==> config.mk <==
export PLATFORM = ihp-sg13g2
export DESIGN_NAME = exmem_elastic_reg
export DESIGN_NICKNAME = d
export VERILOG_FILES = /design/src/rtl/exmem_elastic_reg.sv
export SDC_FILE = /design/constraint.sdc
export NUM_CORES = 1
export LEC_CHECK = 0
export BUFFER_PORTS_ARGS = -buffer_cell sg13g2_buf_2
export CORE_MARGIN = 24
export CORE_UTILIZATION = 50
export CTS_CLUSTER_SIZE = 5
export DETAILED_ROUTE_END_ITERATION = 8
export PLACE_DENSITY = 0.78
export SLEW_MARGIN = 40
export SYNTH_ARGS = -nofsm -noshare
export SYNTH_HDL_FRONTEND = slang
export SYNTH_SLANG_ARGS = --single-unit
==> constraint.sdc <==
create_clock -name clk -period 1 [get_ports clk]
set_input_delay 0.05 -clock clk [delete_from_list [all_inputs] [get_ports clk]]
set_output_delay 0.05 -clock clk [all_outputs]
set_load 0.02 [all_outputs]
==> src/rtl/exmem_elastic_reg.sv <==
// EX->MEM pipeline register with a valid/ready handshake and a one-entry skid
// buffer. M drives the outputs; S catches the entry accepted while M is stalled,
// so in_ready depends on registered state only. Flush turns held entries into
// bubbles, and reset also zeroes the stored fields.
module exmem_elastic_reg #(
  parameter int unsigned WIDTH  = 32,
  parameter int unsigned ADDR_W = 4
) (
  input  logic              clk,
  input  logic              reset,
  input  logic              flush,
  // EX side
  input  logic              in_valid,
  output logic              in_ready,
  input  logic [WIDTH-1:0]  in_alu_result,
  input  logic [WIDTH-1:0]  in_write_data,
  input  logic [ADDR_W-1:0] in_wa3,
  input  logic              in_pcsrc,
  input  logic              in_regwrite,
  input  logic              in_memwrite,
  input  logic              in_memtoreg,
  // MEM side
  output logic              out_valid,
  input  logic              out_ready,
  output logic [WIDTH-1:0]  out_alu_result,
  output logic [WIDTH-1:0]  out_write_data,
  output logic [ADDR_W-1:0] out_wa3,
  output logic              out_pcsrc,
  output logic              out_regwrite,
  output logic              out_memwrite,
  output logic              out_memtoreg,
  output logic [1:0]        occupancy
);

  // Packed entry layout: {alu_result, write_data, wa3, pcsrc, regwrite, memwrite, memtoreg}
  localparam int unsigned PW = 2 * WIDTH + ADDR_W + 4;

  logic [PW-1:0] in_pkt;
  logic [PW-1:0] m_q, m_d;
  logic [PW-1:0] s_q, s_d;
  logic          m_v_q, m_v_d;
  logic          s_v_q, s_v_d;
  logic          accept;
  logic          pop;

  assign in_pkt = {in_alu_result, in_write_data, in_wa3,
                   in_pcsrc, in_regwrite, in_memwrite, in_memtoreg};

  // S is only ever occupied while M is, so a free S means room for one more entry.
  assign in_ready  = ~s_v_q;
  assign out_valid = m_v_q;
  assign accept    = in_valid & in_ready;
  assign pop       = m_v_q & out_ready;

  // Next-state for both slots; flush drops all valid bits but leaves data untouched.
  always_comb begin
    m_d   = m_q;
    s_d   = s_q;
    m_v_d = m_v_q;
    s_v_d = s_v_q;
    if (flush) begin
      m_v_d = 1'b0;
      s_v_d = 1'b0;
    end else if (pop && s_v_q) begin
      // Skid entry advances; a new entry refills S.
      m_d   = s_q;
      m_v_d = 1'b1;
      if (accept) begin
        s_d   = in_pkt;
        s_v_d = 1'b1;
      end else begin
        s_v_d = 1'b0;
      end
    end else if (pop) begin
      if (accept) begin
        m_d   = in_pkt;
        m_v_d = 1'b1;
      end else begin
        m_v_d = 1'b0;
      end
    end else if (m_v_q) begin
      // M stalled: park the new entry in S.
      if (accept) begin
        s_d   = in_pkt;
        s_v_d = 1'b1;
      end
    end else begin
      if (accept) begin
        m_d   = in_pkt;
        m_v_d = 1'b1;
      end
    end
  end

  // State registers with synchronous reset that also clears the payload.
  always_ff @(posedge clk) begin
    if (reset) begin
      m_q   <= '0;
      s_q   <= '0;
      m_v_q <= 1'b0;
      s_v_q <= 1'b0;
    end else begin
      m_q   <= m_d;
      s_q   <= s_d;
      m_v_q <= m_v_d;
      s_v_q <= s_v_d;
    end
  end

  // Output decode; control bits are gated so bubbles never write state downstream.
  always_comb begin
    out_alu_result = m_q[PW-1 -: WIDTH];
    out_write_data = m_q[PW-WIDTH-1 -: WIDTH];
    out_wa3        = m_q[4 +: ADDR_W];
    out_pcsrc      = m_q[3] & m_v_q;
    out_regwrite   = m_q[2] & m_v_q;
    out_memwrite   = m_q[1] & m_v_q;
    out_memtoreg   = m_q[0] & m_v_q;
    occupancy      = {1'b0, m_v_q} + {1'b0, s_v_q};
  end

endmodule

==> run summary, run 1 <==
The logs give 17 for the pin count of the biggest net entering global routing and -0.255 ns for the worst setup slack after placement. Timing would allow up to 871 MHz. 0 antenna diodes ended up in the layout.

For the area enclosed by the die boundary, the log shows 43900 sq um. The final number of max-transition violations is 0. Setup repair after global routing could not meet its margin everywhere. The Metal4 layer wire length in the routed design was 1130 um. A synthesized cell averages 16.2 sq um.

In the synthesized netlist, the cells that appear most often are nand2_1, dfrbpq_1, a21oi_1. The tools report the number of warnings printed during yosys synthesis as 1. Fill cells in the final layout number 885. In this run the tightest slew margin relative to its limit is 89.6%. The checks that failed: fanout limit, setup timing. The flow ran to the end, but the final reports show violations. Effective utilization at floorplan: 50.9%. The cell with the most instances after synthesis was nand2_1. Summed over all instances, the cell type with the most area after synthesis is dfrbpq_1.

For the final count of negative-setup-slack endpoints, the log shows 144. For this design, the sink count on the clock tree is 146. 153 I/O pins were placed. The area growth from synthesis to layout came out at 56.9%. Number of buffers created by CTS: 49. After detailed routing, the Metal3 layer carries 13000 um of wire.

The number of antenna violations at the first check in global routing was 0. In the final layout, the share of cells above drive strength 1 is 38.2%. In the routed design, unresolved DRC markers number 0. The netlist area before placement was 13000 sq um. The design received a total of 0 well taps at floorplan.

The most frequently used flop master after synthesis is dfrbpq_1. The count of buffers added on input and output ports is 152. For this run, the share of the core covered by cells in the final layout is 79.9%. The minimum setup slack in the final design is -0.148 ns, and the via-per-instance ratio is 5.57. Number of max-fanout violations in the final report: 1. For the HPWL reported at the end of detailed placement, the log shows 21300 um. The power density over cell area is 807 nW/um^2, and the share of Yosys cell area claimed by the top area cell type is 54.9%. After the flow finishes, the layout carries non-filler instances totaling 1242.

Synthesis instantiated 22 different standard cells from the library. The logs give 54.9% for the share of the yosys chip area belonging to registers and 0 for the max-capacitance violation count. Global routing finished with a remaining overflow of 0. The classification of the worst-slack hold path was input pin to flop.

The horizontal die dimension works out to 209 um. The startpoint type of the worst setup path is a flop. The final net count is 1307. At the pin with the least slew margin, the transition time is 0.260 ns. The final wirelength came out at 33100 um.

The number of register bits inferred by synthesis was 146. The post-placement cell count came out at 1088. The worst setup path is of the flop to flop kind. For the remaining number of nets flagged by the antenna check after routing, the log shows 0. The number of hold-slack violations in the final timing report was 0; the sum of internal, switching and leakage power was 16.5 mW. The first global-routing pass estimated 49400 um of wire. Measured along the y axis, the die boundary spans 209 um. The H-tree depth came out at 5. After clock tree synthesis, the clock-pin slew on the worst setup and hold paths is 0.03 ns. STA puts the critical path data arrival time at 1.36 ns. The number of standard-cell rows in the floorplan was 42; the routed wirelength normalized by instance count was 26.6 um.

The root buffer cell chosen for the clock tree is buf_8. The longest clock path from root to sink contains 3 buffers. The run gives 9.65% as the total track usage.

For the worst setup path, the data required time is 1.21 ns. The tools report the count of vias placed by the detailed router as 6917. By area the synthesized netlist is led by dfrbpq_1, nand2_1, a21oi_1, a221oi_1, buf_1.

The initial DRC count was 467. Synthesis handed over a netlist of 806 instances. The number of global-route vias before repair is 7000. TritonCTS built the clock tree. The total routed wire length on the Metal2 layer was 18900 um. The worst setup path is captured at a flop. In this run the worst path has a maximum fanout of 7. The worst path in the final design needs a cycle of 1.15 ns, including I/O delays and setup.

For this design the static power due to leakage is 549 nW. The core region is 25600 sq um. The worst clock skew is 0.00574 ns. The later pin in the worst-skew pair is clocked with a latency of 0.37 ns.

At the end of routability-driven placement, the weighted congestion stood at 0.556. The final critical path takes up 115% of the cycle. The tools report the worst IR drop on VDD as 13300 uV.

The pre-antenna-repair detailed-routing pass consisted of 5 iterations.
## path summary, 6_finish.rpt
check                     from  endpoint  slack, ns  cells past startpoint
min          in_write_data[23]   s_q[31]       0.24                      4
min reg2reg            s_q[64]   s_q[64]       0.29                      2
max reg2reg              s_v_q   m_q[55]      -0.15                      7
max                      s_v_q   m_q[55]      -0.15                      7
## state kept, by name, summed over array words and instances, names as in the netlist
| register | flops |
|---|---|
| s_v_q | 1 |
| out_valid | 1 |
| s_q | 72 |
| m_q | 72 |
## layout make-up
type	count	area, sq um	share of cell area, %
Multi-Input combinational cell	453	4940	24.2
Sequential cell	146	7160	35.0
Clock inverter	14	76.2	0.373
Clock buffer	49	1500	7.36
Inverter	72	392	1.92
Tie cell	146	1060	5.18
Timing Repair Buffer	362	5320	26.0
## critical path: stages, from the launching register on
cell,delay [ns]
dfrbpq_2,0.19
mux2_1,0.13
nand3b_1,0.11
buf_4,0.13
buf_16,0.09
buf_16,0.08
buf_16,0.07
a221oi_1,0.18
## kinds of logic after synthesis
group | count (synthesis) | synth area share, %
AOI/OAI and AO/OA | 216 | 18.0
muxes | 2 | 0.278
and+or+nand+nor | 234 | 13.3
other | 1 | 0.0557
buffers and inverters | 206 | 13.3
DFF | 146 | 54.9
xor gates and xnor gates | 1 | 0.111
## per-stage QoR
| step | setup TNS (ns) | hold WS, ns | instance area (sq um) |
|---|---|---|---|
| final | -6.63 | 0.236 | 20500 |
| after global routing | -15.20 | 0.217 | 20500 |
| after CTS | -4.53 | 0.206 | 19600 |
| after detailed placement | -10.47 | 0.225 | 15500 |
| after global placement | -4.49 | 0.215 | 15400 |
| after floorplan | -2.32 | 0.109 | 14200 |
## cell usage in the layout (no fill, tap or decap), types with 2 or more instances in the layout
| cell type | count |
|---|---|
| a21oi_1 | 63 |
| a21oi_2 | 81 |
| a221oi_1 | 71 |
| and2_1 | 5 |
| and2_2 | 2 |
| buf_1 | 42 |
| buf_16 | 41 |
| buf_2 | 165 |
| buf_4 | 14 |
| buf_8 | 73 |
| dfrbpq_1 | 144 |
| dfrbpq_2 | 2 |
| dlygate4sd3_1 | 76 |
| inv_1 | 86 |
| mux2_1 | 2 |
| nand2_1 | 121 |
| nand2_2 | 95 |
| nor3_1 | 2 |
| tiehi | 146 |
## where the power goes
group / internal, mW / total (mW) / switching [mW]
Combinational: 0.670 / 1.34 / 0.669
Clock: 4.78 / 6.90 / 2.12
Sequential: 8.18 / 8.26 / 0.0806
Total: 13.6 / 16.5 / 2.87
## what timing repair did
item / CTS / global route
setup buffers: 12 / 7
hold buffers: 76 / 0
pin swaps: 84 / 65
endpoints found under the hold margin: 146 / 0
gates resized for setup: 190 / 119
setup endpoints to repair: 141 / 149
## layer usage
metal	track usage [%]	part of all wire (%)	vias to the layer above
Metal1	-	-	3486
Metal2	25.9	57	3228
Metal5	0	0.063	-
Metal3	13.8	39	198
Metal4	0.346	3.4	5
Note: power is estimated with default switching activity, not from simulation.
==> run 2: changes to the inputs <==
--- a/config.mk
+++ b/config.mk
@@ -5,12 +5,12 @@
 export SDC_FILE = /design/constraint.sdc
 export NUM_CORES = 1
 export LEC_CHECK = 0
-export BUFFER_PORTS_ARGS = -buffer_cell sg13g2_buf_2
 export CORE_MARGIN = 24
-export CORE_UTILIZATION = 50
+export CORE_UTILIZATION = 66
 export CTS_CLUSTER_SIZE = 5
 export DETAILED_ROUTE_END_ITERATION = 8
-export PLACE_DENSITY = 0.78
+export DONT_BUFFER_PORTS = 1
+export PLACE_DENSITY = 0.86
 export SLEW_MARGIN = 40
 export SYNTH_ARGS = -nofsm -noshare
 export SYNTH_HDL_FRONTEND = slang
==> constraint.sdc (replaced) <==
create_clock -name clk -period 1.5 [get_ports clk]
set_input_delay 0.075 -clock clk [delete_from_list [all_inputs] [get_ports clk]]
set_output_delay 0.075 -clock clk [all_outputs]
set_load 0.02 [all_outputs]
==> run 2 against run 1 <==
The flow finishes with violations (fanout limit); wire length rose by 2.4%; power down 35%; sequential power down 32%; utilization is 7.1 points higher; clock skew increased by 0.0020 ns; maximum frequency fell by 21%; critical path type unchanged; highest routed layer is now Metal4.
==> run summary, run 2 (synthesized netlist as in run 1, its figures left out) <==
The flow ran to the end, but the final reports show violations. The checks that failed: fanout limit. TritonCTS built the clock tree.

The tools report the number of buffers on the longest clock path as 3 (unchanged). The startpoint identified for the worst hold timing path is flush. The tools report the number of hold-slack violations in the final timing report as 0 (unchanged). The worst-margin pin slew is 0.305 ns (+0.0451 ns), and the final number of max-transition violations is 0 (unchanged). The tools report the total I/O pin count as 153 (unchanged).

The internal cell power was 8.86 mW (-35%). The fraction of final layout cells sized beyond drive strength 1 was 6.97% (-31 points); the worst setup slack after placement was 0.170 ns (+0.425 ns). The total of fill cells in the finished design was 552 (-38%). The reg2reg setup slack was 0.04 ns (+0.19 ns).

The via-per-instance ratio is 6.44 (+16%). The initial DRC count came out at 723 (+55%). The total track usage was 12.3% (+2.6 points). The horizontal die dimension is 189 um (-10%), and the number of cell instances on the worst register-to-register path is 7 (unchanged). The tools report the number of max-fanout violations in the final report as 2 (+1). The signal on the critical path passes through mux2_1 -> nand3b_1 -> buf_4 -> buf_4 -> a21oi_1 -> a221oi_1 -> dlygate4sd3_1. For the worst clock skew, the log shows 0.00772 ns (+0.00199 ns).

The path with the worst hold slack has its endpoint at m_q[62]. Critical-path maximum fanout: 7 (unchanged). The leakage power summed over all cells came out at 309 nW (-44%).

In the final layout, the registers with the most flip-flops are m_q x72, s_q x72. The logs give 4 (-1) for the number of detailed-routing iterations run before antenna repair and 35500 sq um (-19%) for the area enclosed by the die boundary. The final wirelength came out at 33900 um (+2.4%). In the layout the commonest cells are nand2_1, tiehi, a21oi_1, dfrbpq_1, dlygate4sd3_1. The maximum clock frequency is 685 MHz (-21%), and the switching share of power is 17.8% (+0.42 points). For the data required time at the worst endpoint, the log shows 1.75 ns (+0.54 ns).

The run gives 0 (unchanged) as the remaining design rule violation count. Clock latency of the later-clocked register in the worst-skew pair: 0.37 ns (about the same). The highest cell delay on the worst timing path was 0.40 ns (+0.21 ns). The H-tree depth was 5 (unchanged); the remaining number of nets flagged by the antenna check after routing was 0 (unchanged). The fraction of the cycle the final worst path needs is 97.3% (-18 points), and the wire length of the first global-routing pass is 49800 um (+0.89%). Among all stages on the critical path, the largest delay is contributed by dlygate4sd3_1. The worst setup path is launched from a flop. Pin count of the biggest net entering global routing: 147 (+130). The critical path buffer and inverter count is 3 (-1). Broken down by cell family, the worst path's largest delay share belongs to buffers and inverters. STA classifies the critical path endpoint as a flop.

The most frequent cell on the critical path was buf_4. For the worst IR drop on VDD, the log shows 8520 uV (-36%). The number of port buffers was 0 (-100%); the final antenna diode count was 0 (unchanged). Power density over cell area: 649 nW/um^2 (-19%). The sequential cell area is 7160 sq um (unchanged), and the final period demand of the worst path is 1.46 ns (+0.311 ns). The cell sitting at the root of the clock tree is a buf_8. The number of sinks on the clock net is 146 (unchanged), and the number of tap cells inserted is 0 (unchanged).

The number of standard cells in the layout, taps in and fillers out was 1062 (-14%); the worst slew margin relative to its limit was 87.8% (-1.8 points). The final global-route overflow total was 0 (unchanged); the max-capacitance violation count was 0 (unchanged). The logs give 896 (-18%) for the post-placement cell count and 0 (-100%) for the final count of negative-setup-slack endpoints. The startpoint identified for the worst register-to-register timing path is s_v_q. The logs give 1.71 ns (+0.35 ns) for the critical path arrival and 43.3% (+1.5 points) for the part of the power in the clock network.

The routed wirelength normalized by instance count is 31.9 um (+20%), and the clock slew seen by the registers of the worst setup and hold paths is 0.03 ns (about the same). Number of standard-cell rows in the floorplan: 36 (-14%). For the share of power burned in registers, the log shows 52.0% (+1.9 points). The logs give 49 (unchanged) for the number of buffers created by CTS and 1.92 mW (-33%) for the net switching power. From synthesis to final layout, the design area changed by 27.3%. The die height was 189 um (-10%); the area of the multi-input gates was 4150 sq um (-16%).

The standard cell core area came out at 19100 sq um (-26%). Leaving out fill and tap cells, the most frequent cell in the layout is nand2_1. Classification of the worst-slack hold path: input pin to flop. The run gives 6835 (-1.2%) as the count of vias placed by the detailed router. The worst register-to-register path ends at m_q[37]. For the effective utilization at floorplan, the log shows 68.3% (+17 points).

The category of the critical setup timing path is flop to flop. The placer congestion estimate was 0.540 (-3.0%). The portion of total power attributed to combinational logic came out at 4.7% (-3.4 points). The tools report the number of antenna violations at the first check in global routing as 0 (unchanged). Number of global-route vias before repair: 6480 (-7.4%). The minimum setup slack in the final design is 0.0407 ns (+0.189 ns), and the final net count is 1127 (-14%). The utilization of the core after routing is 87.0% (+7.1 points). The instance count along the most critical hold path came out at 3 (-1). For the HPWL reported at the end of detailed placement, the log shows 20400 um (-4.1%).
## run 2: cell types whose count changed in the layout (fill, tap and decap cells not counted), moves of 28 or more
cell,delta
buf_2,-149
nand2_1,+95
nand2_2,-95
a21oi_1,+81
a21oi_2,-81
buf_8,-39
buf_1,+28
## run 2: stage by stage
stage	total power, mW	cell area [sq um]	TNS [ns]	hold WS [ns]
6_report	10.8	16600	0	0.0484
3_5_place_dp	5.91	13400	0	0.147
3_3_place_gp	5.89	13400	0	0.144
4_1_cts	10.6	16400	0	-0.197
2_1_floorplan	5.91	14100	0	0.134
5_1_grt	11.0	16600	-0.0108	0.0477
## run 2: what timing repair did
action	in CTS	in global routing
setup buffers	0	10
hold buffers	89	5
hold endpoints to repair	146	129
endpoints found under the setup margin	0	17
resized for setup	0	15
## run 2: layer usage
layer	routed length [um]	global-route usage [%]	vias up
Metal2	18100	34.7	3258
Metal1	-	-	3114
Metal3	12700	15.7	463
Metal5	0	0	-
Metal4	3080	1.22	0
## run 2: cell type report
cell class	count	share of cell area [%]
clock inverters	14	0.459
flip-flops and latches	146	43.1
tie cells	146	6.38
repair buffers	182	13.6
multi-input cells	453	25.0
clock buffers	49	9.06
inverters	72	2.36
## run 2: worst max-delay path by stage
stage | from | end | slack [ns] | cells past startpoint
after global placement | s_v_q | m_q[61] | 0.27 | 7
after detailed placement | s_v_q | m_q[61] | 0.17 | 7
final | s_v_q | m_q[37] | 0.04 | 7
after global routing | s_v_q | m_q[66] | -0.01 | 7
after floorplan | out_valid | m_q[0] | 0.36 | 7
after CTS | s_v_q | s_q[28] | 0.01 | 7
## run 2: tightest hold or removal path, cell delays in order
cell and delay (ns):
nand3b_1 0.10, buf_8 0.11, a221oi_1 0.07
## run 2: power by group through the flow
| stage | Combinational [mW] | Sequential [mW] | Clock [mW] |
|---|---|---|---|
| after floorplan | 0.386 | 5.52 | 0 |
| after detailed placement | 0.268 | 5.64 | 0 |
| after global placement | 0.248 | 5.64 | 0 |
| after CTS | 0.419 | 5.60 | 4.60 |
| after global routing | 0.552 | 5.61 | 4.87 |
| final | 0.507 | 5.60 | 4.67 |
